File: src/rtl/fir_pkg.sv
// Shared helpers for the fir family: ceiling log2 and signed saturation bounds.
package fir_pkg;

  function automatic int clog2(input int value);
    int result;
    result = 0;
    for (int v = value - 1; v > 0; v = v >> 1) begin
      result = result + 1;
    end
    return result;
  endfunction

  function automatic longint sat_max(input int width);
    return (64'sd1 <<< (width - 1)) - 64'sd1;
  endfunction

  function automatic longint sat_min(input int width);
    return -(64'sd1 <<< (width - 1));
  endfunction

endpackage

File: src/rtl/sync_fifo.sv
// Single-clock FIFO with read/write pointers and an occupancy count register.
module sync_fifo
  import fir_pkg::*;
#(
  parameter int WIDTH = 16,
  parameter int DEPTH = 4
) (
  input  logic                     clk,
  input  logic                     resetn,
  input  logic                     push,
  input  logic [WIDTH-1:0]         push_data,
  input  logic                     pop,
  output logic [WIDTH-1:0]         head,
  output logic [clog2(DEPTH):0]    count,
  output logic                     full,
  output logic                     empty
);

  localparam int AW = clog2(DEPTH);
  localparam int CW = AW + 1;

  logic [WIDTH-1:0] mem [DEPTH];
  logic [AW-1:0]    wr_ptr;
  logic [AW-1:0]    rd_ptr;
  logic             do_push;
  logic             do_pop;

  // A push into a full FIFO is accepted only when a pop frees the slot in the same cycle.
  always_comb begin
    do_pop  = pop && !empty;
    do_push = push && (!full || do_pop);
  end

  always_ff @(posedge clk) begin
    if (do_push) begin
      mem[wr_ptr] <= push_data;
    end
  end

  always_ff @(posedge clk) begin
    if (!resetn) begin
      wr_ptr <= {AW{1'b0}};
      rd_ptr <= {AW{1'b0}};
      count  <= {CW{1'b0}};
    end else begin
      if (do_push) begin
        wr_ptr <= wr_ptr + AW'(1);
      end
      if (do_pop) begin
        rd_ptr <= rd_ptr + AW'(1);
      end
      case ({do_push, do_pop})
        2'b10:   count <= count + CW'(1);
        2'b01:   count <= count - CW'(1);
        default: count <= count;
      endcase
    end
  end

  assign head  = mem[rd_ptr];
  assign full  = (count == CW'(DEPTH));
  assign empty = (count == {CW{1'b0}});

endmodule

File: src/rtl/fir_decimate.sv
// Accumulate-and-dump decimator by R with round/shift/saturate and a buffered valid/ready output.
module fir_decimate
  import fir_pkg::*;
#(
  parameter int BITWIDTH = 16,
  parameter int R        = 4,
  parameter int SHIFT    = 2,
  parameter int DEPTH    = 4
) (
  input  logic                       clk,
  input  logic                       resetn,
  input  logic                       in_enable,
  input  logic signed [BITWIDTH-1:0] inP,
  output logic signed [BITWIDTH-1:0] outP,
  output logic                       out_valid,
  input  logic                       out_ready,
  output logic                       overflow
);

  localparam int LR   = clog2(R);
  localparam int ACCW = BITWIDTH + LR;
  localparam int EW   = ACCW + 1;
  localparam int PW   = (LR > 0) ? LR : 1;
  localparam int CW   = clog2(DEPTH) + 1;

  localparam logic signed [EW-1:0] SAT_HI = EW'(sat_max(BITWIDTH));
  localparam logic signed [EW-1:0] SAT_LO = EW'(sat_min(BITWIDTH));
  localparam logic signed [EW-1:0] RND    = EW'((64'd1 << SHIFT) >> 1);

  logic        [PW-1:0]       phase;
  logic signed [ACCW-1:0]     acc;
  logic signed [EW-1:0]       sum_ext;
  logic signed [EW-1:0]       rounded;
  logic signed [EW-1:0]       shifted;
  logic signed [BITWIDTH-1:0] result;
  logic                       dump;
  logic                       pop;
  logic                       drop;
  logic [BITWIDTH-1:0]        fifo_head;
  logic [CW-1:0]              fifo_count;
  logic                       fifo_full;
  logic                       fifo_empty;

  // One spare bit above the accumulator keeps the rounding add from wrapping.
  always_comb begin
    sum_ext = EW'(acc) + EW'(inP);
    rounded = sum_ext + RND;
    shifted = rounded >>> SHIFT;
    if (shifted > SAT_HI) begin
      result = SAT_HI[BITWIDTH-1:0];
    end else if (shifted < SAT_LO) begin
      result = SAT_LO[BITWIDTH-1:0];
    end else begin
      result = shifted[BITWIDTH-1:0];
    end
  end

  assign dump      = in_enable && (phase == PW'(R - 1));
  assign out_valid = (fifo_count != {CW{1'b0}});
  assign pop       = out_ready && !fifo_empty;
  assign drop      = dump && fifo_full && !pop;
  assign outP      = out_valid ? $signed(fifo_head) : {BITWIDTH{1'b0}};

  always_ff @(posedge clk) begin
    if (!resetn) begin
      phase    <= {PW{1'b0}};
      acc      <= {ACCW{1'b0}};
      overflow <= 1'b0;
    end else begin
      if (in_enable) begin
        if (dump) begin
          phase <= {PW{1'b0}};
          acc   <= {ACCW{1'b0}};
        end else begin
          phase <= phase + PW'(1);
          acc   <= acc + ACCW'(inP);
        end
      end
      if (drop) begin
        overflow <= 1'b1;
      end
    end
  end

  sync_fifo #(
    .WIDTH (BITWIDTH),
    .DEPTH (DEPTH)
  ) u_fifo (
    .clk       (clk),
    .resetn    (resetn),
    .push      (dump),
    .push_data (result),
    .pop       (pop),
    .head      (fifo_head),
    .count     (fifo_count),
    .full      (fifo_full),
    .empty     (fifo_empty)
  );

endmodule
File: config.mk
export PLATFORM = ihp-sg13g2
export DESIGN_NAME = fir_decimate
export DESIGN_NICKNAME = d
export VERILOG_FILES = /design/src/rtl/fir_pkg.sv /design/src/rtl/sync_fifo.sv /design/src/rtl/fir_decimate.sv
export SDC_FILE = /design/constraint.sdc
export NUM_CORES = 1
export LEC_CHECK = 0
export BUFFER_PORTS_ARGS = -buffer_cell sg13g2_buf_4
export CORE_UTILIZATION = 55
export CTS_BUF_LIST = sg13g2_buf_4
export CTS_CLUSTER_DIAMETER = 40
export DETAILED_ROUTE_END_ITERATION = 6
export PLACE_DENSITY = 0.74
export SYNTH_ARGS = -nofsm -noshare
export SYNTH_HDL_FRONTEND = slang
export SYNTH_SLANG_ARGS = --single-unit
File: constraint.sdc
create_clock -name clk -period 5.3 [get_ports clk]
set_clock_uncertainty 0.1 [all_clocks]
set_input_delay 1.06 -clock clk [delete_from_list [all_inputs] [get_ports clk]]
set_output_delay 1.06 -clock clk [all_outputs]
set_load 0.01 [all_outputs]
==> results of run 1 <==
## worst paths after layout
| kind | endpoint | slack, ns | start |
|---|---|---|---|
| min reg2reg | u_fifo.mem[1][12] | 0.19 | u_fifo.mem[1][12] |
| max reg2reg | u_fifo.mem[2][5] | 2.62 | acc[1] |
| max | u_fifo.mem[2][5] | 2.13 | inP[0] |
| min | u_fifo.mem[1][12] | 0.19 | u_fifo.mem[1][12] |
## kinds of logic (layout without fill, tap and decap cells)
kind of cell           Yosys count  after routing  synth area share, %
flip-flops                      94             94                 39.6
XOR/XNOR                        61             61                 7.61
other                            1             94               0.0624
multiplexers                    28             28                 7.11
AO/OA/AOI/OAI                  182            182                 15.7
buffers and inverters          113            142                 8.76
AND/OR/NAND/NOR                291            291                 21.2
## layout make-up
cell class                      instances  area (um^2)  share of cell area, %
Timing Repair Buffer                   78          835                   6.61
Clock inverter                          2         10.9                 0.0862
Multi-Input combinational cell        562         6010                   47.6
Inverter                               45          245                   1.94
Tie cell                               94          682                   5.40
Sequential cell                        94         4600                   36.4
Clock buffer                           17          247                   1.95
## sequential cells by signal, indices dropped and copies added, names as in the netlist, named ones only
name,cells
acc,18
u_fifo.count,3
u_fifo.mem,64
phase,2
overflow,1
u_fifo.rd_ptr,2
u_fifo.wr_ptr,2
## worst min-delay path, cell delays in order (launching register included)
cell      delay [ns]
dfrbpq_1        0.18
nand2_1         0.04
o21ai_1         0.04
## placed cells by master (no fill, tap or decap), types with 2 or more instances in the layout
cell type	instances
xnor2_1	41
nor2b_1	12
inv_1	47
and3_1	8
nand2b_1	10
nand3_1	16
tiehi	94
a21o_1	10
or3_1	3
or4_1	2
a221oi_1	9
a21oi_1	41
nand3b_1	4
a22oi_1	45
and2_1	33
nor2_1	72
or2_1	8
nor4_2	2
nor3_1	15
nand2_1	90
nand4_1	6
nor4_1	6
buf_1	41
mux4_1	16
o21ai_1	76
xor2_1	20
buf_4	54
mux2_1	12
dfrbpq_1	94
## metal layers
metal / up-vias / track usage (%) / share of wire, %
Metal1: 2860 / - / -
Metal2: 2518 / 24.0 / 55
Metal3: 147 / 13.1 / 42
Metal4: 0 / 0.220 / 3.6
Metal5: - / 0 / 0
## power by group
part	internal, mW	switching, mW
sequential	1.02	0.0289
clock	0.118	0.161
combinational	0.146	0.189
total	1.28	0.379
## through the flow
step / hold WS, ns / worst slack, ns / util [%] / std cells / power, mW
2_1_floorplan: 0.162 / 2.47 / - / 863 / 1.33
3_3_place_gp: 0.171 / 1.95 / 59.4 / 873 / 1.38
3_5_place_dp: 0.175 / 1.86 / 59.4 / 873 / 1.39
4_1_cts: 0.189 / 2.17 / 60.7 / 892 / 1.67
5_1_grt: 0.203 / 1.95 / 60.7 / 892 / 1.74
6_report: 0.187 / 2.13 / 60.7 / 892 / 1.66
==> impl_metrics.json, run 1 <==
{
  "synth-seq-cells": 94,
  "rsz0062_at_grt": "false",
  "diodes": 0,
  "taps": 0,
  "syn2layout_area_growth_pct": 8.53,
  "hold_viol_final": 0,
  "drive_above_1_share_pct": 6.73,
  "root_buffer": "buf_4",
  "clockBufferDepth": 2,
  "endpoint_kind": "flip-flop",
  "vias": 5525,
  "ant_nets": 0,
  "drv_fanout": 1,
  "cts_sinks": 94,
  "ioPinCount": 38,
  "placement.io_buffers": 37,
  "synth_common_cells": "dfrbpq_1 (94), nand2_1 (90), o21ai_1 (76)",
  "ys_seq_area_share_pct": 39.6,
  "yosys.cell_types.count": 38,
  "final.setup.tns_ns": 0,
  "metal4_wirelength_um": 774,
  "htreeDepth": 4,
  "synth.largest_area_cell": "dfrbpq_1",
  "drt_drc_violations_left": 0,
  "layout_min_cycle_time_ns": 3.17,
  "yosysMostFrequentCell": "dfrbpq_1",
  "critPathMaxFanout": 8,
  "cp_top_family": "simple AND/OR/NAND/NOR gates",
  "crit_top_cell": "nand4_1",
  "grt_pass1_vias": 5527,
  "synth_area_mm2": 0.0116,
  "worstPathRequired_ns": 5.35,
  "routed_wl_um": 21400,
  "crit_slowest_cell": "nand4_1",
  "cts.clk_slew.worst_paths_ns": 0.05,
  "max_freq_mhz": 315,
  "grt_pass1_wl_um": 34600,
  "n_fill_cell": 1144,
  "crit_chain": "buf_4 > nand4_1 > or2_1 > a221oi_1 > nand4_1 > a21oi_1 > nor4_2 > o21ai_1 > buf_1 > nand2_1 > a22oi_1",
  "ir_worst_vdd_uv": 2080,
  "globalplace.congestion": 0.476,
  "yosys_most_used_dff": "dfrbpq_1",
  "drv_slew": 0,
  "syn_inst": 770,
  "path_buf_inv": 2,
  "dr.pass1.iters": 4,
  "critical_path_depth": 11,
  "insertion_delay_ns": 0.30,
  "coreArea_mm2": 0.0208,
  "setup_viol": 0,
  "final_cell_area_mm2": 0.0126,
  "initial_utilization_pct": 55.9,
  "die_area_mm2": 0.0326,
  "wl_metal2_um": 11700,
  "dp_hpwl_um": 16800,
  "synth.area.top_cells": "dfrbpq_1 (40%), o21ai_1 (5.9%), nand2_1 (5.6%), mux4_1 (5.2%), xnor2_1 (5.1%)",
  "cts_buffers": 17,
  "antenna_found_initial": 0,
  "cts_setup_buffers": 0,
  "synth_top_area_share_pct": 39.6,
  "cts_resized": 0,
  "maxCapViolCount": 0,
  "outcome": "finished with violations",
  "die_h_um": 180,
  "vias_per_cell": 6.19,
  "cts_tree": "built",
  "rows": 38,
  "wire_per_inst_um": 24.0,
  "cts_hold_buf": 0,
  "place_area_mm2": 0.0124,
  "nNetsFinal": 912,
  "critPathLaunchType": "input port",
  "violations": "max-fanout violations",
  "crit_type": "input port to flip-flop",
  "cp.arrival_ns": 3.23,
  "min_path_cells": 2,
  "maxSlewHeadroom_pct": 83.5,
  "hold_path_class": "flip-flop to flip-flop",
  "critPathMaxStageDelay_ns": 0.36,
  "ys_warn_count": 1,
  "grt_overflow": 0,
  "grt_max_degree": 17,
  "dr_wl_metal3_um": 8920,
  "die_w_um": 180,
  "drtIter0Drc": 377,
  "tightest_slew_ns": 0.414,
  "r2r_cells": 11,
  "gr-usage-all-layers_pct": 9.01,
  "syn_area_per_cell_um2": 15.1,
  "p_leak_nw": 565,
  "powerDensity_mw_per_mm2": 132,
  "period_share_pct": 59.9
}
Power figures use the tool's default switching activity.
==> run 2: changes to the inputs <==
- ABC_AREA: default -> 1
- PLACE_DENSITY: 0.74 -> 0.78
- clock period: 5.3 -> 2.8 ns (I/O delays scaled with it)
==> impl_metrics.json, run 2 <==
{
  "outcome": "finished with violations",
  "violations": "max-fanout violations",
  "die_area_mm2": 0.0300,
  "synth_top_area_share_pct": 43.8,
  "hold_viol_final": 0,
  "maxCapViolCount": 0,
  "max_freq_mhz": 413,
  "tightest_slew_ns": 0.383,
  "dr_wl_metal3_um": 7870,
  "cts.clk_slew.worst_paths_ns": 0.05,
  "gr-usage-all-layers_pct": 8.77,
  "seq_power_share_pct": 62.5,
  "setup_viol": 0,
  "maxSlewHeadroom_pct": 84.7,
  "ant_nets": 0,
  "synth_area_mm2": 0.0105,
  "syn2layout_area_growth_pct": 13.8,
  "grt_pass1_vias": 5266,
  "final.setup.tns_ns": 0,
  "hold_ws_ns": 0.195,
  "ys_seq_area_share_pct": 43.8,
  "final_common_cell": "nand2_1",
  "cts_tree": "built",
  "grt_overflow": 0,
  "htreeDepth": 4,
  "grt_max_degree": 17,
  "antenna_found_initial": 0,
  "crit_slowest_cell": "o21ai_1",
  "ys_warn_count": 1,
  "wire_per_inst_um": 19.9,
  "hold_path_class": "flip-flop to flip-flop",
  "cts_setup_buffers": 0,
  "wl_metal2_um": 10300,
  "drtIter0Drc": 293,
  "nNetsFinal": 968,
  "yosys.cell_types.count": 25,
  "switching_share_pct": 23.6,
  "yosysMostFrequentCell": "nand2_1",
  "synth-seq-cells": 94,
  "synth_common_cells": "nand2_1 (231), dfrbpq_1 (94), a21oi_1 (88)",
  "reg_top3": "u_fifo.mem (64), acc (18), u_fifo.count (3)",
  "p_leak_nw": 471,
  "routed_wl_um": 18900,
  "synth.largest_area_cell": "dfrbpq_1",
  "total_power_mw": 3.28,
  "p_int_mw": 2.51,
  "critPathLaunchType": "input port",
  "placement.io_buffers": 37,
  "cts_resized": 0,
  "worstPathRequired_ns": 2.87,
  "cp_top_family": "simple AND/OR/NAND/NOR gates",
  "layout_min_cycle_time_ns": 2.42,
  "critPathMaxStageDelay_ns": 0.18,
  "drv_fanout": 1,
  "vias": 5229,
  "synth.area.top_cells": "dfrbpq_1 (44%), nand2_1 (16%), a21oi_1 (7.6%), nand2b_1 (3.8%), nand3_1 (3.6%)",
  "root_buffer": "buf_4",
  "crit_top_cell": "nand2_2",
  "cts_hold_buf": 0,
  "clockBufferDepth": 2,
  "mostFrequentLayoutCells": "nand2_1 (231), dfrbpq_1 (94), tiehi (94)",
  "diodes": 0,
  "path_buf_inv": 2,
  "dp_hpwl_um": 14800,
  "globalplace.congestion": 0.459,
  "die_h_um": 173,
  "initial_utilization_pct": 56.0,
  "regMostFlops": "u_fifo.mem",
  "largest_register_ff_count": 64,
  "power_switching_uw": 773,
  "period_share_pct": 86.6,
  "taps": 0,
  "yosys_most_used_dff": "dfrbpq_1",
  "cts_buffers": 17,
  "ioPinCount": 38,
  "crit_type": "input port to flip-flop",
  "critPathMaxFanout": 8,
  "cp.arrival_ns": 2.50,
  "pwr-share-clk_pct": 15.7,
  "drt_drc_violations_left": 0,
  "metal4_wirelength_um": 710,
  "powerDensity_mw_per_mm2": 274,
  "layout.cells.non_filler": 948,
  "drive_above_1_share_pct": 9.49,
  "pwr-share-comb_pct": 21.8,
  "syn_inst": 785,
  "ir_worst_vdd_uv": 7820,
  "dp.cells": 929,
  "rows": 36,
  "die_w_um": 173,
  "dr.max_layer_used": "Metal4",
  "coreArea_mm2": 0.0187,
  "endpoint_kind": "flip-flop",
  "syn_area_per_cell_um2": 13.4,
  "grt_pass1_wl_um": 31400,
  "insertion_delay_ns": 0.29,
  "rsz0062_at_grt": "false",
  "dr.pass1.iters": 6,
  "vias_per_cell": 5.52,
  "cts_sinks": 94,
  "drv_slew": 0
}
[run 2: changes by cell type in the layout (fill, tap and decap cells not counted), moves of 26 or more]
cell / before / now
nand2b_1: 10 / 44
nand2_1: 90 / 231
o21ai_1: 76 / 41
nand2_2: 1 / 32
and2_1: 33 / 2
nand3_1: 16 / 42
a22oi_1: 45 / 1
a21oi_1: 41 / 88
[run 2: logic make-up after synthesis]
| logic type | Yosys count | synth area share [%] |
|---|---|---|
| other | 1 | 0.0691 |
| buffers and inverters | 99 | 6.93 |
| DFF | 94 | 43.8 |
| and+or+nand+nor | 416 | 31.7 |
| AOI/OAI and AO/OA | 132 | 11.5 |
| xor gates and xnor gates | 43 | 5.94 |
[run 2: area by class of cell]
| class | instances | area (um^2) |
|---|---|---|
| clock inverter | 2 | 10.9 |
| tie | 94 | 682 |
| timing repair buffer | 83 | 876 |
| sequential | 94 | 4600 |
| multi-input combinational | 591 | 5170 |
| clock buffer | 17 | 247 |
| fill | 1016 | 6790 |
| inverter | 67 | 365 |
[run 2: worst paths after layout]
check | endpoint | from | cells after the start | slack (ns)
worst min-delay path | u_fifo.mem[1][1] | u_fifo.mem[1][1] | 2 | 0.20
worst max register to register | u_fifo.mem[0][6] | acc[2] | 24 | 0.44
worst min register to register | u_fifo.mem[1][1] | u_fifo.mem[1][1] | 2 | 0.20
worst max-delay path | u_fifo.mem[0][6] | inP[1] | 25 | 0.38
[run 2: tightest hold or removal path: stages (launching register included)]
cell,delay (ns)
dfrbpq_1,0.18
nand2_1,0.04
nand2_1,0.04
[run 2: per-stage QoR]
stage | util (%) | setup WS (ns) | area, um^2
final | 63.8 | 0.377 | 12000
after global placement | 62.4 | 0.163 | 11700
after floorplan | - | 0.455 | 11200
after CTS | 63.8 | 0.419 | 12000
after detailed placement | 62.4 | 0.109 | 11700
after global routing | 63.8 | 0.213 | 12000
[run 2: power by group through the flow]
stage	combinational, mW	sequential [mW]	clock, mW
4_1_cts	0.710	2.05	0.532
6_report	0.713	2.05	0.515
3_3_place_gp	0.686	2.07	0
2_1_floorplan	0.514	2.06	0
3_5_place_dp	0.706	2.08	0
5_1_grt	0.801	2.06	0.579
[run 2: layer usage]
layer,GRT usage [%],vias up
Metal1,-,2783
Metal2,23.1,2319
Metal3,12.9,127
Metal4,0.285,0
Metal5,0,-
==> run 3: changes to the inputs <==
- SETUP_SLACK_MARGIN: default -> 0.5
==> impl_metrics.json, run 3 (same netlist as run 2, synthesis figures left out) <==
{
  "outcome": "finished with violations",
  "violations": "max-fanout violations",
  "mostFrequentLayoutCells": "nand2_1 (166), nand2_2 (97), tiehi (94)",
  "largest_register_ff_count": 64,
  "die_w_um": 173,
  "globalplace.congestion": 0.466,
  "dr.max_layer_used": "Metal4",
  "drv_slew": 0,
  "placement.io_buffers": 37,
  "multi_input_area_mm2": 0.00546,
  "utilization_pct": 66.9,
  "wire_per_inst_um": 19.7,
  "taps": 0,
  "ir_worst_vdd_uv": 3280,
  "routed_wl_um": 19200,
  "nNetsFinal": 998,
  "rsz0062_at_grt": "true",
  "regMostFlops": "u_fifo.mem",
  "ioPinCount": 38,
  "final_common_cell": "nand2_1",
  "cts.clk_slew.worst_paths_ns": 0.05,
  "diodes": 0,
  "cp-endpoint": "u_fifo.mem[0][1]",
  "die_area_mm2": 0.0300,
  "endpoint_kind": "flip-flop",
  "cts_tree": "built",
  "die_h_um": 173,
  "worstSetupStartpoint": "inP[2]",
  "setup_viol": 0,
  "worst_slack_ns": 0.437,
  "htreeDepth": 4,
  "dp.cells": 930,
  "final.setup.tns_ns": 0,
  "vias_per_cell": 5.43,
  "dr.pass1.iters": 4,
  "dr_wl_metal3_um": 7910,
  "drive_above_1_share_pct": 17.6,
  "drtIter0Drc": 243,
  "cts_buffers": 17,
  "reg_top3": "u_fifo.mem (64), acc (18), u_fifo.count (3)",
  "reg2reg_to": "u_fifo.mem[0][1]",
  "dp_hpwl_um": 14500,
  "hold_viol_final": 0,
  "ant_nets": 0,
  "rows": 36,
  "insertion_delay_ns": 0.30,
  "drt_drc_violations_left": 0,
  "seq_area_mm2": 0.00461,
  "n_fill_cell": 991,
  "grt_max_degree": 17,
  "maxSlewHeadroom_pct": 84.8,
  "initial_utilization_pct": 56.0,
  "gr-usage-all-layers_pct": 8.64,
  "metal4_wirelength_um": 585,
  "worstPathRequired_ns": 2.88,
  "wl_metal2_um": 10800,
  "grt_pass1_vias": 5268,
  "maxCapViolCount": 0,
  "syn2layout_area_growth_pct": 19.4,
  "layout.cells.non_filler": 978,
  "vias": 5307,
  "critPathMaxFanout": 7,
  "crit_type": "input port to flip-flop",
  "layout_min_cycle_time_ns": 2.36,
  "powerDensity_mw_per_mm2": 268,
  "root_buffer": "buf_4",
  "cp.arrival_ns": 2.44,
  "period_share_pct": 84.4,
  "coreArea_mm2": 0.0187,
  "p_leak_nw": 445,
  "r2r_cells": 24,
  "hold_path_class": "flip-flop to flip-flop",
  "max_freq_mhz": 423,
  "critPathLaunchType": "input port",
  "antenna_found_initial": 0,
  "r2r-start": "acc[2]",
  "place_ws_ns": 0.0590,
  "cts_hold_buf": 0,
  "clockBufferDepth": 2,
  "drv_fanout": 1,
  "cts_sinks": 94,
  "grt_pass1_wl_um": 30900,
  "tightest_slew_ns": 0.381,
  "r2r_slack_ns": 0.49,
  "total_power_mw": 3.36,
  "grt_overflow": 0
}
## run 3: timing repair
item,CTS,global route
gates resized for setup,16,73
pin swaps,4,8
gates cloned,0,0
endpoints found under the setup margin,61,75
setup buffers,7,22
## run 3: worst min path at each step
stage                              endpoint  slack, ns  cells after the start         startpoint
after detailed placement   u_fifo.mem[0][5]       0.18                      2   u_fifo.mem[0][5]
after global placement     u_fifo.mem[0][5]       0.18                      2   u_fifo.mem[0][5]
final                      u_fifo.mem[1][7]       0.19                      2   u_fifo.mem[1][7]
after floorplan            u_fifo.mem[0][0]       0.17                      2   u_fifo.mem[0][0]
after CTS                  u_fifo.mem[1][7]       0.20                      2   u_fifo.mem[1][7]
after global routing      u_fifo.mem[1][12]       0.21                      2  u_fifo.mem[1][12]
## run 3: stage by stage
stage	hold slack, ns	area, um^2
after global placement	0.181	11700
after floorplan	0.169	11200
after CTS	0.198	12100
final	0.195	12500
after global routing	0.214	12500
after detailed placement	0.184	11700
## run 3: area by class of cell
type	count	share of cell area (%)
Inverter	67	2.91
Tie cell	94	5.44
Timing Repair Buffer	113	9.32
Clock buffer	17	1.97
Clock inverter	2	0.0868
Sequential cell	94	36.7
Multi-Input combinational cell	591	43.5
## run 3: layer usage
layer	track usage (%)	vias to the layer above
Metal1	-	2841
Metal2	22.7	2347
Metal3	13.0	119
Metal4	0	0
Metal5	0	-
## run 3: where the power goes
group / internal [mW] / total, mW / switching (mW)
clock network: 0.224 / 0.515 / 0.291
logic: 0.315 / 0.790 / 0.475
registers: 2.00 / 2.05 / 0.0530
## run 3: critical path, cell delays in order
cell	delay (ns)
buf_16	0.05
xor2_1	0.20
nor2_2	0.08
o21ai_1	0.17
nand2_2	0.08
nand2_2	0.05
nand3_1	0.08
nand2_2	0.05
nand3_1	0.08
nand2_2	0.06
nand2_2	0.05
nand2_2	0.04
nand2_2	0.05
nand2_2	0.04
nand3_1	0.09
nand2_2	0.06
nand2_2	0.05
nand2_2	0.05
nand3_1	0.09
nand3_1	0.10
buf_4	0.14
nand2_2	0.06
nand2_2	0.07
nand2_1	0.06
nand2_1	0.04
